**src/rtl/down_timer_counter_pkg.sv**
```systemverilog
// -----------------------------------------------------------------------------
// timer_pkg
// Shared types and constants for the down timer/counter block.
//   state_t        : controller states (IDLE after reset, RUN while counting,
//                    DONE once a one-shot count has expired or 0 was loaded)
//   DEFAULT_WIDTH  : default counter / load-value width in bits
// -----------------------------------------------------------------------------
package timer_pkg;

    localparam int DEFAULT_WIDTH = 4;

    typedef enum logic [1:0] {
        IDLE = 2'd0,
        RUN  = 2'd1,
        DONE = 2'd2
    } state_t;

endpackage

```
**src/rtl/down_timer_counter_if.sv**
```systemverilog
// -----------------------------------------------------------------------------
// down_timer_counter_if
// Control/status bundle between a controller and the down timer.
//   load        : load strobe, samples load_val on the clock edge
//   load_val    : start / reload value
//   en          : count enable
//   auto_reload : 1 = periodic, 0 = one-shot
//   q           : current count
//   zero        : q == 0 (combinational)
//   tc_pulse    : registered one-cycle terminal-count pulse
//   busy        : timer is counting
// master modport is the controller side, slave modport is the timer side.
// -----------------------------------------------------------------------------
interface down_timer_counter_if
    import timer_pkg::*;
#(
    parameter int WIDTH = DEFAULT_WIDTH
);

    logic             load;
    logic [WIDTH-1:0] load_val;
    logic             en;
    logic             auto_reload;
    logic [WIDTH-1:0] q;
    logic             zero;
    logic             tc_pulse;
    logic             busy;

    modport master (
        output load, load_val, en, auto_reload,
        input  q, zero, tc_pulse, busy
    );

    modport slave (
        input  load, load_val, en, auto_reload,
        output q, zero, tc_pulse, busy
    );

endinterface

```
**src/rtl/down_timer_counter_core.sv**
```systemverilog
// -----------------------------------------------------------------------------
// down_count_core
// WIDTH-bit count register with synchronous load and decrement and an
// asynchronous clear.
//   clk      : clock, posedge
//   rst      : asynchronous active-high clear (q -> 0)
//   load     : load load_val this edge (has priority over dec)
//   load_val : value to load
//   dec      : decrement this edge
//   q        : current count
//   is_one   : q == 1
//   is_zero  : q == 0
// -----------------------------------------------------------------------------
module down_count_core
    import timer_pkg::*;
#(
    parameter int WIDTH = DEFAULT_WIDTH
) (
    input  logic             clk,
    input  logic             rst,
    input  logic             load,
    input  logic [WIDTH-1:0] load_val,
    input  logic             dec,
    output logic [WIDTH-1:0] q,
    output logic             is_one,
    output logic             is_zero
);

    // A decrement request at 0 is dropped so the count can never wrap to
    // all-ones, whatever the controller asks for.
    always_ff @(posedge clk or posedge rst) begin
        if (rst) begin
            q <= '0;
        end else if (load) begin
            q <= load_val;
        end else if (dec && !is_zero) begin
            q <= q - WIDTH'(1);
        end
    end

    assign is_one  = (q == WIDTH'(1));
    assign is_zero = (q == '0);

endmodule

```
**src/rtl/down_timer_counter.sv**
```systemverilog
// -----------------------------------------------------------------------------
// down_timer_counter
// Loadable down counter / interval timer with one-shot and periodic
// auto-reload modes. Used as a delay/timeout source by control FSMs.
//   clk : clock, all state updates on posedge
//   rst : asynchronous active-high reset
//   bus : slave side of down_timer_counter_if
//         (load, load_val, en, auto_reload in; q, zero, tc_pulse, busy out)
// Per-edge priority: rst > load > count > hold.
// -----------------------------------------------------------------------------
module down_timer_counter
    import timer_pkg::*;
#(
    parameter int WIDTH = DEFAULT_WIDTH
) (
    input  logic                clk,
    input  logic                rst,
    down_timer_counter_if.slave bus
);

    state_t           state;
    state_t           state_next;
    logic [WIDTH-1:0] reload_reg;
    logic             tc_q;
    logic             tc_next;

    logic             terminal;
    logic             core_load;
    logic [WIDTH-1:0] core_val;
    logic             core_dec;
    logic [WIDTH-1:0] count;
    logic             is_one;
    logic             is_zero;

    // Terminal cycle: counting from 1 while running and not being reloaded
    // by software in the same edge.
    assign terminal = (state == RUN) && bus.en && is_one && !bus.load;

    // In periodic mode the terminal cycle reloads the core from reload_reg
    // instead of letting it reach 0, so q never shows 0 while periodic.
    assign core_load = bus.load || (terminal && bus.auto_reload);
    assign core_val  = bus.load ? bus.load_val : reload_reg;
    assign core_dec  = (state == RUN) && bus.en && !bus.load;

    down_count_core #(
        .WIDTH (WIDTH)
    ) u_core (
        .clk      (clk),
        .rst      (rst),
        .load     (core_load),
        .load_val (core_val),
        .dec      (core_dec),
        .q        (count),
        .is_one   (is_one),
        .is_zero  (is_zero)
    );

    // Next-state and terminal-pulse logic. A load of 0 goes straight to DONE
    // since there is nothing to count.
    always_comb begin
        state_next = state;
        tc_next    = 1'b0;
        if (bus.load) begin
            state_next = (bus.load_val != '0) ? RUN : DONE;
        end else if (terminal) begin
            tc_next = 1'b1;
            if (!bus.auto_reload) begin
                state_next = DONE;
            end
        end
    end

    always_ff @(posedge clk or posedge rst) begin
        if (rst) begin
            state      <= IDLE;
            tc_q       <= 1'b0;
            reload_reg <= '0;
        end else begin
            state <= state_next;
            tc_q  <= tc_next;
            if (bus.load) begin
                reload_reg <= bus.load_val;
            end
        end
    end

    assign bus.q        = count;
    assign bus.zero     = is_zero;
    assign bus.tc_pulse = tc_q;
    assign bus.busy     = (state == RUN);

endmodule

```
**src/flat_wrapper.sv**
```systemverilog
// flat-port wrapper written by rule: the top's interface ports become plain ports
module down_timer_counter_flat import timer_pkg::*;
#(
    parameter int WIDTH = DEFAULT_WIDTH
)
  (clk, rst, bus_load, bus_load_val, bus_en, bus_auto_reload, bus_q, bus_zero, bus_tc_pulse, bus_busy);
  down_timer_counter_if #(.WIDTH(WIDTH)) bus_i ();
  input  logic clk;
  input  logic rst;
  input wire logic [$bits(bus_i.load)-1:0] bus_load;
  input wire logic [$bits(bus_i.load_val)-1:0] bus_load_val;
  input wire logic [$bits(bus_i.en)-1:0] bus_en;
  input wire logic [$bits(bus_i.auto_reload)-1:0] bus_auto_reload;
  output wire logic [$bits(bus_i.q)-1:0] bus_q;
  output wire logic [$bits(bus_i.zero)-1:0] bus_zero;
  output wire logic [$bits(bus_i.tc_pulse)-1:0] bus_tc_pulse;
  output wire logic [$bits(bus_i.busy)-1:0] bus_busy;
  assign bus_i.load = bus_load;
  assign bus_i.load_val = bus_load_val;
  assign bus_i.en = bus_en;
  assign bus_i.auto_reload = bus_auto_reload;
  assign bus_q = bus_i.q;
  assign bus_zero = bus_i.zero;
  assign bus_tc_pulse = bus_i.tc_pulse;
  assign bus_busy = bus_i.busy;
  down_timer_counter #(.WIDTH(WIDTH)) u_core (.clk(clk), .rst(rst), .bus(bus_i));
endmodule
```
**config.mk**
```make
export PLATFORM = ihp-sg13g2
export DESIGN_NAME = down_timer_counter_flat
export DESIGN_NICKNAME = d
export VERILOG_FILES = /design/src/rtl/down_timer_counter_pkg.sv /design/src/rtl/down_timer_counter_if.sv /design/src/rtl/down_timer_counter_core.sv /design/src/rtl/down_timer_counter.sv /design/src/flat_wrapper.sv
export SDC_FILE = /design/constraint.sdc
export NUM_CORES = 1
export LEC_CHECK = 0
export ABC_CLOCK_PERIOD_IN_PS = 2150
export BUFFER_PORTS_ARGS = -buffer_cell sg13g2_buf_2
export CAP_MARGIN = 25
export CORE_AREA = 20 20 83 86
export DETAILED_ROUTE_END_ITERATION = 10
export DIE_AREA = 0 0 103 106
export HOLD_SLACK_MARGIN = 0.06
export SYNTH_ARGS = -nofsm -noshare
export SYNTH_HDL_FRONTEND = slang
export SYNTH_SLANG_ARGS = --single-unit
```
**constraint.sdc**
```tcl
create_clock -name clk -period 2.15 [get_ports clk]
set_input_delay 0.215 -clock clk [delete_from_list [all_inputs] [get_ports clk]]
set_output_delay 0.215 -clock clk [all_outputs]
set_load 0.02 [all_outputs]
```
======== Yosys cells after proc, flatten, opt, wreduce, memory -nomap -nowiden ========
Index checks and enable logic that the tools add are counted.
operators by class
  add/subtract/negate cells ............... 1
  equal/unequal tests ..................... 3
  multiplexer cells ....................... 9
  reductions and logical operators ........ 14
operators with widths
  cell                                                                   count
  4-bit two-way mux                                                      3
  2-bit two-way mux                                                      4
  1-bit logical AND                                                      6
  4-bit by 1-bit equality test with 1-bit output, second input constant  1
  4-bit logical NOT                                                      1
  2-bit nonzero test                                                     2
  4-bit nonzero test                                                     1
  4-bit by 1-bit subtractor with 4-bit output, second input constant     1
  2-bit by 1-bit equality test with 1-bit output, second input constant  1
  1-bit logical NOT                                                      2
  1-bit two-way mux                                                      2
  2-bit != test, second input constant                                   1
  2-bit AND reduction                                                    1
  1-bit logical OR                                                       1
word-level totals
  bits in registers ....................... 11
  word-level logic and storage cells ...... 31

======== Depth between registers and ports, before layout ========
Gate-level depths: netlist of the first run.
  depth after elaboration ................. 7
  gate-level depth with buffers ........... 4

======== By module ========
A second synthesis of the first run with hierarchy kept.
unflattened totals
  cell total of the unflattened synthesis .. 56
  area total of the unflattened synthesis .. 1,017.8 µm²
by module, submodules not included
  module              instances  cells an instance  area each (µm²)  seq. area each (µm²)
  down_timer_counter  1          30                 600.6            342.9
  down_count_core     1          26                 417.3            196.0

======== Worst setup path before layout of the first run ========
Ideal clock, no wire load.
  kind .................................... reg2reg
  start ................................... reg u_core.u_core.q[1]
  end ..................................... reg u_core.u_core.q[1]
  library setup time ...................... 0.122 ns
  arrival time ............................ 1.016 ns
  data required time ...................... 2.028 ns
  path slack .............................. 1.012 ns
  cell stages (with the launch flop) ...... 5
  cells stage by stage .................... dfrbpq_1 nor4_1 nor3_1 mux2_1 mux2_1
between the ends
  elaborated cells on any way between the ends .. 12
  those cells by class .................... add/sub (1); eq/ne (1); mux (2); reduce/logical (8)
RTL lines
  what                                 RTL line                       RTL
  start, declared                      down_timer_counter_core.sv:24  output logic [WIDTH-1:0] q,
  start signal, assigned               down_timer_counter_core.sv:35  q <= load_val;
  start signal, assigned               down_timer_counter_core.sv:37  q <= q - WIDTH'(1);
  4-bit logical NOT                    down_timer_counter_core.sv:42  assign is_zero = (q == '0);
  named net bus_zero                   flat_wrapper.sv:15             output wire logic [$bits(bus_i.zero)-1:0] bus_zero;
  1-bit logical NOT                    down_timer_counter_core.sv:36  end else if (dec && !is_zero) begin
  1-bit logical AND                    down_timer_counter_core.sv:36
  2-bit nonzero test (no source line)  n/a
The timed path passes the listed nets, and every way through them passes these cells. The select of a mux whose other input is x is not followed.
A chain may end at the register's enable or synchronous reset.

======== Worst setup path after layout of the first run ========
  start ................................... reg u_core.state[1]
  end ..................................... reg u_core.u_core.q[0]
between the ends
  longest elaborated chain between the ends .. 7
  elaborated cells on any way between the ends .. 10
  those cells by class .................... eq/ne (1); mux (1); reduce/logical (8)
RTL lines
  what                                                     RTL line                                            RTL
  start, declared                                          down_timer_counter.sv:21                            state_t state;
  start signal, assigned                                   down_timer_counter.sv:79                            state <= state_next;
  2-bit by 1-bit equality test with 1-bit output (*)       down_timer_counter.sv:37, down_timer_counter.sv:43
  1-bit logical AND (*)                                    down_timer_counter.sv:37, down_timer_counter.sv:43
  1-bit logical AND (2 in series)                          down_timer_counter.sv:37                            assign terminal = (state == RUN) && bus.en && is_one && !bus.load;
  1-bit logical AND                                        down_timer_counter.sv:41                            assign core_load = bus.load || (terminal && bus.auto_reload);
  1-bit logical OR                                         down_timer_counter.sv:41
  4-bit two-way mux or 2-bit nonzero test (tied branches)  n/a
Every way passes the cells marked *; elsewhere a longest branch is shown, timed or not.

==> results of run 1 <==
-- kinds of logic (layout without fill, tap and decap cells) --
| kind of cell | count (synthesis) | in the layout | synth area share, % |
|---|---|---|---|
| AND/OR/NAND/NOR | 14 | 14 | 15.2 |
| buffers and inverters | 5 | 24 | 3.05 |
| AO/OA/AOI/OAI | 5 | 5 | 6.10 |
| flip-flops | 11 | 11 | 56.6 |
| multiplexers | 10 | 10 | 19.0 |
-- where the power goes --
group	total, mW	internal, mW	switching [mW]
combinational	0.0757	0.0384	0.0373
clock	0.0708	0.0293	0.0414
sequential	0.312	0.299	0.0126
-- cell usage after synthesis (all sizes together) --
cell and n:
a21o 2, a21oi 3, buf 1, dfrbpq 11
inv 4, mux2 10, nand2b 1, nand3b 1
nor2 1, nor2b 4, nor3 3, nor4 3
or2 1
-- metal layers --
layer | part of all wire [%] | global-route usage, % | vias to the layer above
Metal5 | 0 | 0 | -
Metal4 | 0.83 | 0 | 0
Metal3 | 54 | 4.61 | 2
Metal2 | 45 | 5.06 | 176
Metal1 | - | - | 203
-- per-stage QoR --
| stage | hold WS (ns) | total power, mW |
|---|---|---|
| after detailed placement | 0.295 | 0.394 |
| final | 0.240 | 0.458 |
| after global routing | 0.228 | 0.481 |
| after CTS | 0.233 | 0.463 |
| after global placement | 0.291 | 0.393 |
| after floorplan | 0.275 | 0.363 |
-- worst max-delay path, stage by stage, from the launching register on --
cell	delay (ns)
sg13g2_dfrbpq_1	0.19
sg13g2_nand3b_1	0.23
sg13g2_nor4_2	0.23
sg13g2_a21oi_2	0.15
sg13g2_mux2_1	0.15
-- how the worst min path moves through the flow --
stage	to	depth (start not counted)	from	slack (ns)
2_1_floorplan	u_core.state[1]	2	u_core.state[1]	0.27
3_3_place_gp	u_core.state[1]	2	u_core.state[1]	0.29
5_1_grt	u_core.bus.tc_pulse	2	bus_load	0.23
4_1_cts	u_core.bus.tc_pulse	2	bus_load	0.23
6_report	u_core.bus.tc_pulse	2	bus_load	0.24
3_5_place_dp	u_core.state[1]	2	u_core.state[1]	0.30
-- final cells by class --
cell class | instances | area [um2]
fillers | 255 | 2650
flip-flops and latches | 11 | 539
multi-input cells | 29 | 385
repair buffers | 16 | 143
clock buffers | 3 | 27.2
inverters | 4 | 21.8
clock inverters | 1 | 5.44
==> impl_metrics.py, run 1 <==
metrics = {
    "power_and_ir_drop": {
        "vdd_drop_max_mv": 2.06,
        "powerDensity_mw_per_mm2": 409,
        "power.leakage_nw": 170,
    },
    "sta": {
        "fin_tns_setup_ns": 0,
        "worst_slew_pin_slew_ns": 0.255,
        "pins_over_their_fanout_limit": 0,
        "report.final.slew_viol_count": 0,
        "headroom_to_the_max_slew_limit_pct": 89.8,
        "clock-skew-final_ns": 0.00614,
        "rsz0062_at_grt": "no",
        "final_setup_violation_count": 0,
        "finalWorstPathRequiredPeriod_ns": 1.06,
        "timing.fmax_mhz": 944,
        "worst_slack_ns": 1.09,
        "layout_worst_path_cycle_share_pct": 49.3,
        "number_of_endpoints_with_negative_hold_slack_in_the_final_report": 0,
    },
    "worst_hold_path": {
        "timing.hold.worst.class": "input pin to register",
    },
    "status": {
        "outcome": "finished clean",
    },
    "route": {
        "vias": 381,
        "route.metal3.wl_um": 919,
        "routed-wl-metal4_um": 14,
        "wl_cell_um": 26.5,
        "detail_route.wirelength.metal2_um": 761,
        "vias_per_cell": 5.95,
        "first_iter_violations": 10,
        "post-route-drc-count": 0,
        "drt_first_pass_iters": 2,
        "finalWirelength_um": 1690,
        "route.antenna.remaining_nets": 0,
    },
    "setup_path": {
        "reg2regPathDepth": 4,
        "rrSetupSlack_ns": 1.09,
        "worstSetupEndpoint": "u_core.u_core.q[0]",
        "worst-endpoint-arrival_ns": 1.12,
        "worstPathMaxFanout": 6,
        "timing.setup.critical_path_class": "register to register",
        "critPathRequiredTime_ns": 2.21,
        "timing.critical_path.to_type": "register",
        "nature_of_the_critical_path_startpoint": "register",
        "regToRegEndpoint": "u_core.u_core.q[0]",
        "cp-startpoint": "u_core.state[1]",
        "critical_path.reg2reg.startpoint": "u_core.state[1]",
    },
    "yosys": {
        "synth.yosys.seq_area_share_pct": 56.6,
        "synth_largest_area_cell": "sg13g2_dfrbpq_1",
        "yosysWarningCount": 1,
        "gate_count_of_the_mapped_netlist": 45,
        "synth-seq-cells": 11,
        "synth.cell_area_um2": 953,
        "ys_top_cells_by_area": "sg13g2_dfrbpq_1 57%, sg13g2_mux2_1 19%, sg13g2_nor2b_1 3.8%",
        "postSynthNetCount": 54,
        "average_footprint_of_a_synthesized_cell_um2": 21.2,
        "synth_top_area_share_pct": 56.6,
        "synth_cell_type_count": 15,
    },
    "placed_design": {
        "placed_cells_incl_taps": 60,
        "place_worst_setup_slack_ns": 1.03,
        "postPlaceCellArea_mm2": 0.00109,
        "globalplace.congestion": 0.495,
        "dp.final_hpwl_um": 1390,
        "numPortBuffers": 15,
    },
    "grt": {
        "largest_net_degree_at_the_start_of_global_routing": 9,
        "number_of_antenna_violations_at_the_first_check_in_global_routing": 0,
        "first_global_vias": 436,
        "grt_use_total_pct": 2.41,
        "grt_pass1_wl_um": 2730,
        "grt_overflow": 0,
    },
    "job": {
        "drv_cap": 0,
    },
    "cts": {
        "clock_root_buffer": "sg13g2_buf_2",
        "cts_repair_resize_count": 0,
        "numClockSinks": 11,
        "numCtsBuffers": 3,
        "worstSkewPairLatency_ns": 0.17,
        "postCtsHoldBufs": 0,
        "cts_tree": "done",
        "post_cts_setup_buffer_count": 0,
        "cts-root-to-sink-buffers": 2,
        "clock_tree.htree_level_count": 1,
        "cts.reportedPaths.clkPinSlew_ns": 0.06,
    },
    "final_layout": {
        "post_layout_utilization_of_the_core_pct": 29.7,
        "most-common-layout-cells": "18 x sg13g2_buf_2, 11 x sg13g2_dfrbpq_1, 10 x sg13g2_mux2_1",
        "final_area_mm2": 0.00112,
        "layout-area-overhead-vs-synth_pct": 17.7,
        "antennaDiodeCount": 0,
        "drive_above_1_share_pct": 31.3,
        "finish.cell_count_without_fillers": 64,
        "final_common_cell": "sg13g2_buf_2",
        "nets": 74,
    },
    "die": {
        "die-height_um": 106,
        "core_mm2": 0.00377,
        "tapCellCount": 0,
        "io_pins": 16,
        "initial_core_util_pct": 25.2,
        "floorplan.die_area_mm2": 0.0109,
        "placement_rows": 16,
        "die-width_um": 103,
    },
}
Power figures use the tool's default switching activity.
==> run 2, diff against run 1 <==
Settings changed: ABC_AREA set to 1, ABC_CLOCK_PERIOD_IN_PS 2150 to 1000.
Clock period 2.15 ns to 1 ns, I/O delays scaled along.
==> run 2 against run 1 <==
  * Combinational power is 140% higher
  * Via count increased by 28%
  * First-iteration DRC count up 30%
  * Count of clock-buffer cells in the layout unchanged
  * Wire length grew 15%
  * Critical path depth increased by 5
  * Critical path type unchanged
  * Register-to-register slack lost 1.0 ns
  * Hold slack got worse by 0.088 ns
  * Highest routed layer unchanged
  * Cell count grew 56%
  * Largest power group unchanged
==> impl_metrics.py, run 2 <==
metrics = {
    "final_layout": {
        "nets": 110,
        "post_layout_utilization_of_the_core_pct": 34.5,
        "final_common_cell": "sg13g2_buf_2",
        "antennaDiodeCount": 0,
        "most-common-layout-cells": "19 x sg13g2_buf_2, 12 x sg13g2_inv_1, 10 x sg13g2_nor2_1",
        "finish.cell_count_without_fillers": 100,
        "layout-area-overhead-vs-synth_pct": 19.3,
        "drive_above_1_share_pct": 33.0,
    },
    "cts": {
        "worstSkewPairLatency_ns": 0.16,
        "numCtsBuffers": 3,
        "postCtsHoldBufs": 0,
        "cts_tree": "done",
        "clock_root_buffer": "sg13g2_buf_2",
        "numClockSinks": 11,
        "clock_tree.htree_level_count": 1,
        "cts.reportedPaths.clkPinSlew_ns": 0.06,
        "cts-root-to-sink-buffers": 2,
    },
    "route": {
        "finalWirelength_um": 1950,
        "route.antenna.remaining_nets": 0,
        "routed-wl-metal4_um": 10,
        "detail_route.wirelength.metal2_um": 1150,
        "post-route-drc-count": 0,
        "wl_cell_um": 19.5,
        "vias_per_cell": 4.86,
        "drt_first_pass_iters": 4,
        "vias": 486,
        "first_iter_violations": 13,
        "route.metal3.wl_um": 794,
    },
    "power_and_ir_drop": {
        "power_report.internal_total_uw": 787,
        "powerDensity_mw_per_mm2": 767,
        "clockPowerShare_pct": 15.5,
        "power.leakage_nw": 157,
        "sw_frac_of_total_pct": 21.1,
        "vdd_drop_max_mv": 3.46,
        "power.share.combinational_pct": 18.2,
        "p_sw_uw": 211,
        "pwr-share-seq_pct": 66.3,
    },
    "sta": {
        "report.final.slew_viol_count": 0,
        "clock-skew-final_ns": 0.000402,
        "rsz0062_at_grt": "yes",
        "finalWorstPathRequiredPeriod_ns": 0.922,
        "headroom_to_the_max_slew_limit_pct": 94.7,
        "number_of_endpoints_with_negative_hold_slack_in_the_final_report": 0,
        "layout_worst_path_cycle_share_pct": 92.2,
        "final_setup_violation_count": 0,
        "worst_slack_ns": 0.0784,
        "fin_tns_setup_ns": 0,
        "worst_slew_pin_slew_ns": 0.132,
        "fin_hold_ws_ns": 0.153,
        "timing.fmax_mhz": 1090,
        "pins_over_their_fanout_limit": 0,
    },
    "yosys": {
        "synth_largest_area_cell": "sg13g2_dfrbpq_1",
        "synth_cell_type_count": 19,
        "average_footprint_of_a_synthesized_cell_um2": 14.5,
        "synth.cell_area_mm2": 0.00109,
        "postSynthNetCount": 84,
        "post_synth_xor_area_fraction_pct": 3.99,
        "gate_count_of_the_mapped_netlist": 75,
        "ys_top_cells_by_area": "sg13g2_dfrbpq_1 49%, sg13g2_nand2_1 6.7%, sg13g2_nor2_1 6.7%",
        "post_synth_most_frequent_cells": "12 x sg13g2_inv_1, 11 x sg13g2_dfrbpq_1, 10 x sg13g2_nand2_1, 10 x sg13g2_nor2_1, 6 x sg13g2_a21oi_1",
        "yosys-mux-area-fraction_pct": 1.83,
        "synth_top_area_share_pct": 49.4,
        "yosysWarningCount": 1,
        "synth.yosys.seq_area_share_pct": 49.4,
        "synth_comb_area_leader": "simple AND/OR/NAND/NOR gates",
        "synth-seq-cells": 11,
        "yosysMostFrequentCell": "sg13g2_inv_1",
        "synth_simple_gate_area_share_pct": 28.6,
        "area_fraction_in_compound_gates_after_synthesis_pct": 6.66,
        "postSynth.topFlopCell": "sg13g2_dfrbpq_1",
    },
    "setup_path": {
        "critPathRequiredTime_ns": 1.05,
        "nature_of_the_critical_path_startpoint": "register",
        "worstPathMaxFanout": 7,
        "worstSetupEndpoint": "u_core.u_core.q[2]",
        "regToRegEndpoint": "u_core.u_core.q[2]",
        "cp-startpoint": "u_core.state[0]",
        "timing.critical_path.to_type": "register",
        "critical_path.reg2reg.startpoint": "u_core.state[0]",
        "timing.critical_path.slowest_cell_delay_ns": 0.20,
        "timing.critical_path.cells": "inv_2 -> nor2_2 -> nand2_2 -> inv_2 -> nand3_1 -> nand2_2 -> nor2b_1 -> nor2_1 -> nand2_1",
        "reg2regPathDepth": 9,
        "timing.setup.critical_path_class": "register to register",
        "worst-endpoint-arrival_ns": 0.98,
        "slowest_stage_cell_crit_path": "sg13g2_dfrbpq_2",
        "rrSetupSlack_ns": 0.08,
    },
    "die": {
        "die-height_um": 106,
        "placement_rows": 16,
        "floorplan.die_area_mm2": 0.0109,
        "initial_core_util_pct": 28.9,
        "core_mm2": 0.00377,
        "io_pins": 16,
        "die-width_um": 103,
        "tapCellCount": 0,
    },
    "grt": {
        "number_of_antenna_violations_at_the_first_check_in_global_routing": 0,
        "grt_pass1_wl_um": 3120,
        "largest_net_degree_at_the_start_of_global_routing": 8,
        "first_global_vias": 518,
        "grt_use_total_pct": 2.69,
        "grt_overflow": 0,
    },
    "status": {
        "outcome": "finished clean",
    },
    "placed_design": {
        "place_worst_setup_slack_ns": 0.0611,
        "numPortBuffers": 15,
        "globalplace.congestion": 0.485,
        "dp.final_hpwl_um": 1600,
        "placed_cells_incl_taps": 93,
    },
    "job": {
        "drv_cap": 0,
    },
    "worst_hold_path": {
        "timing.hold.worst.class": "input pin to register",
    },
}
[run 2: power groups by stage]
stage / Sequential [mW] / Combinational, mW / Clock, mW
finish: 0.662 / 0.181 / 0.155
global placement: 0.664 / 0.178 / 0
floorplan: 0.677 / 0.103 / 0
CTS: 0.655 / 0.181 / 0.162
global route: 0.664 / 0.204 / 0.182
detailed placement: 0.665 / 0.179 / 0
[run 2: critical path, delay by kind of cell (launching register included)]
family | cells | cell delay, ns
buf+inv | 2 | 0.07
flops | 1 | 0.20
simple gates | 7 | 0.54
[run 2: area by class of cell]
type,instances,area (um2)
Multi-Input combinational cell,49,452
Clock inverter,1,5.44
Clock buffer,3,27.2
Sequential cell,11,546
Inverter,14,81.6
Timing Repair Buffer,22,189
Fill cell,268,2470
[run 2: logic make-up after synthesis]
| logic type | count (synthesis) |
|---|---|
| xor+xnor | 3 |
| compound gates | 8 |
| flops | 11 |
| simple gates | 37 |
| mux | 1 |
| buf+inv | 15 |
[run 2: timing repair]
| item | CTS | global route |
|---|---|---|
| setup buffers | 0 | 3 |
| hold endpoints to repair | 0 | 0 |
| gates resized for setup | 0 | 6 |
| setup endpoints to repair | 0 | 4 |
[run 2: worst min-delay path by stage]
stage | from | slack (ns) | cells after the start | to
2_1_floorplan | bus_load_val[3] | 0.25 | 1 | u_core.reload_reg[3]
3_3_place_gp | u_core.state[1] | 0.30 | 2 | u_core.state[1]
3_5_place_dp | u_core.state[1] | 0.29 | 2 | u_core.state[1]
4_1_cts | bus_load_val[3] | 0.15 | 2 | u_core.reload_reg[3]
5_1_grt | bus_load_val[3] | 0.14 | 2 | u_core.reload_reg[3]
6_report | bus_load_val[3] | 0.15 | 2 | u_core.reload_reg[3]
[run 2: through the flow]
| step | area, um2 | total power, mW |
|---|---|---|
| after floorplan | 1090 | 0.780 |
| after global placement | 1230 | 0.842 |
| after detailed placement | 1230 | 0.844 |
| after CTS | 1270 | 0.997 |
| after global routing | 1300 | 1.05 |
| final | 1300 | 0.997 |
[run 2: layer usage]
layer   share of wire, %  track usage, %
Metal5                 0               0
Metal4              0.51               0
Metal3                41            4.02
Metal2                59            7.22
==> run 3, diff against run 2 <==
Settings changed: ABC_AREA 1 to 0.
==> run 3 against run 2 <==
  * First-iteration DRC count increased by 120%
  * Worst setup slack got worse by 0.032 ns
  * Fmax decreased by 3.4%
  * Register-to-register slack got worse by 0.03 ns
  * Hold slack lost 0.020 ns
  * Final area shrank 8.4%
  * Count of clock-buffer cells in the layout stayed put
  * Combinational power up 4%
  * Clock power about the same
  * Non-clock buffer count rose by 1
  * Critical path type unchanged
  * Sequential power hardly changed
  * Core utilization shrank 2.9 points
==> impl_metrics.py, run 3 (synthesis results as in run 1) <==
metrics = {
    "status": {
        "outcome": "finished clean",
    },
    "final_layout": {
        "multi_input_comb_area_um2": 403,
        "layout.area.seq_um2": 539,
        "antennaDiodeCount": 0,
        "layout-area-overhead-vs-synth_pct": 25.1,
        "post_layout_utilization_of_the_core_pct": 31.6,
        "fillers": 250,
        "drive_above_1_share_pct": 32.4,
        "nets": 81,
        "final_common_cell": "sg13g2_buf_2",
        "most-common-layout-cells": "19 x sg13g2_buf_2, 11 x sg13g2_dfrbpq_1, 10 x sg13g2_mux2_1",
    },
    "placed_design": {
        "globalplace.congestion": 0.490,
        "place_worst_setup_slack_ns": 0.0187,
        "numPortBuffers": 15,
        "dp.final_hpwl_um": 1430,
    },
    "job": {
        "drv_cap": 0,
    },
    "setup_path": {
        "worst-endpoint-arrival_ns": 1.00,
        "worstPathMaxFanout": 4,
        "slowest_stage_cell_crit_path": "sg13g2_nor4_2",
        "timing.setup.critical_path_class": "register to register",
        "timing.critical_path.slowest_cell_delay_ns": 0.20,
        "critPathRequiredTime_ns": 1.05,
        "critical_path.reg2reg.startpoint": "u_core.state[1]",
        "timing.critical_path.to_type": "register",
        "nature_of_the_critical_path_startpoint": "register",
        "cp-startpoint": "u_core.state[1]",
        "timing.critical_path.cells": "nand3b_1 -> nor4_2 -> a21oi_2 -> mux2_1",
    },
    "die": {
        "io_pins": 16,
        "tapCellCount": 0,
        "floorplan.die_area_mm2": 0.0109,
        "die-width_um": 103,
        "initial_core_util_pct": 25.2,
        "placement_rows": 16,
        "die-height_um": 106,
        "core_mm2": 0.00377,
    },
    "route": {
        "dr.max_layer_used": "Metal3",
        "detail_route.wirelength.metal2_um": 782,
        "vias_per_cell": 5.51,
        "drt_first_pass_iters": 2,
        "route.metal3.wl_um": 953,
        "first_iter_violations": 29,
        "post-route-drc-count": 0,
        "vias": 391,
        "wl_cell_um": 24.4,
        "finalWirelength_um": 1740,
        "routed-wl-metal4_um": 0,
        "route.antenna.remaining_nets": 0,
    },
    "power_and_ir_drop": {
        "power.leakage_nw": 167,
        "powerDensity_mw_per_mm2": 843,
        "power_mw": 1.00,
        "vdd_drop_max_mv": 2.85,
    },
    "cts": {
        "cts.reportedPaths.clkPinSlew_ns": 0.06,
        "numCtsBuffers": 3,
        "cts-root-to-sink-buffers": 2,
        "clock_tree.htree_level_count": 1,
        "cts_tree": "done",
        "clock_root_buffer": "sg13g2_buf_2",
        "numClockSinks": 11,
        "worstSkewPairLatency_ns": 0.17,
    },
    "grt": {
        "first_global_vias": 441,
        "grt_overflow": 0,
        "grt_pass1_wl_um": 2630,
        "largest_net_degree_at_the_start_of_global_routing": 9,
        "number_of_antenna_violations_at_the_first_check_in_global_routing": 0,
        "grt_use_total_pct": 2.38,
    },
    "sta": {
        "layout_worst_path_cycle_share_pct": 95.4,
        "clock-skew-final_ns": 0.00640,
        "worst_slack_ns": 0.0463,
        "finalWorstPathRequiredPeriod_ns": 0.954,
        "final_setup_violation_count": 0,
        "report.final.slew_viol_count": 0,
        "rsz0062_at_grt": "yes",
        "number_of_endpoints_with_negative_hold_slack_in_the_final_report": 0,
        "pins_over_their_fanout_limit": 0,
        "timing.fmax_mhz": 1050,
        "headroom_to_the_max_slew_limit_pct": 92.8,
        "fin_hold_ws_ns": 0.133,
        "worst_slew_pin_slew_ns": 0.181,
    },
    "worst_hold_path": {
        "hp-start": "bus_load",
        "timing.hold.worst.class": "input pin to register",
    },
}
## run 3: cell types whose count changed in the layout (fill, tap and decap cells not counted), moves of 4 or more
cell and delta:
sg13g2_nor2_1 -9, sg13g2_dfrbpq_1 +4, sg13g2_nand2_1 -9, sg13g2_a21oi_1 -4, sg13g2_nand2b_1 -4, sg13g2_inv_1 -7
sg13g2_dfrbpq_2 -4, sg13g2_mux2_1 +10
## run 3: worst max-delay path, delay by kind of cell, from the launching register on
family,cells,cell delay (ns)
AND/OR/NAND/NOR,2,0.35
AO/OA/AOI/OAI,1,0.15
flip-flops,1,0.18
multiplexers,1,0.16
## run 3: per-stage QoR
step | area [um2] | std cells | setup TNS (ns)
CTS | 1180 | 70 | 0
global placement | 1140 | 66 | 0
floorplan | 963 | 45 | 0
detailed placement | 1140 | 66 | 0
global route | 1190 | 71 | -0.108
finish | 1190 | 71 | 0
## run 3: path summary, 6_finish.rpt
| path | to | slack, ns | depth (start not counted) |
|---|---|---|---|
| worst max-delay path | u_core.u_core.q[0] | 0.05 | 4 |
| worst min-delay path | u_core.bus.tc_pulse | 0.13 | 2 |
| worst max register to register | u_core.u_core.q[0] | 0.05 | 4 |
| worst min register to register | u_core.reload_reg[3] | 0.33 | 1 |
| max in group asynchronous | u_core.bus.tc_pulse | 0.59 | 3 |
| min in group asynchronous | u_core.reload_reg[1] | 0.22 | 2 |
## run 3: layout make-up
class	count	share of cell area, %
flip-flops and latches	11	45.2
repair buffers	23	16.4
inverters	4	1.83
multi-input cells	29	33.8
clock inverters	1	0.457
clock buffers	3	2.28
## run 3: repair_timing
item | in CTS | in global routing
cloned | 0 | 0
gates resized for setup | 0 | 1
setup buffers | 0 | 1
hold buffers | 0 | 0
pin swaps | 1 | 2
setup endpoints to repair | 1 | 4
## run 3: where the power goes
part	internal (mW)	switching, mW	total [mW]
clock network	0.0629	0.0891	0.152
registers	0.643	0.0210	0.664
logic	0.0944	0.0936	0.188
## run 3: routing by layer
metal	up-vias	GRT usage, %
Metal1	218	-
Metal2	173	4.92
Metal3	0	4.61
Metal4	0	0
Metal5	-	0
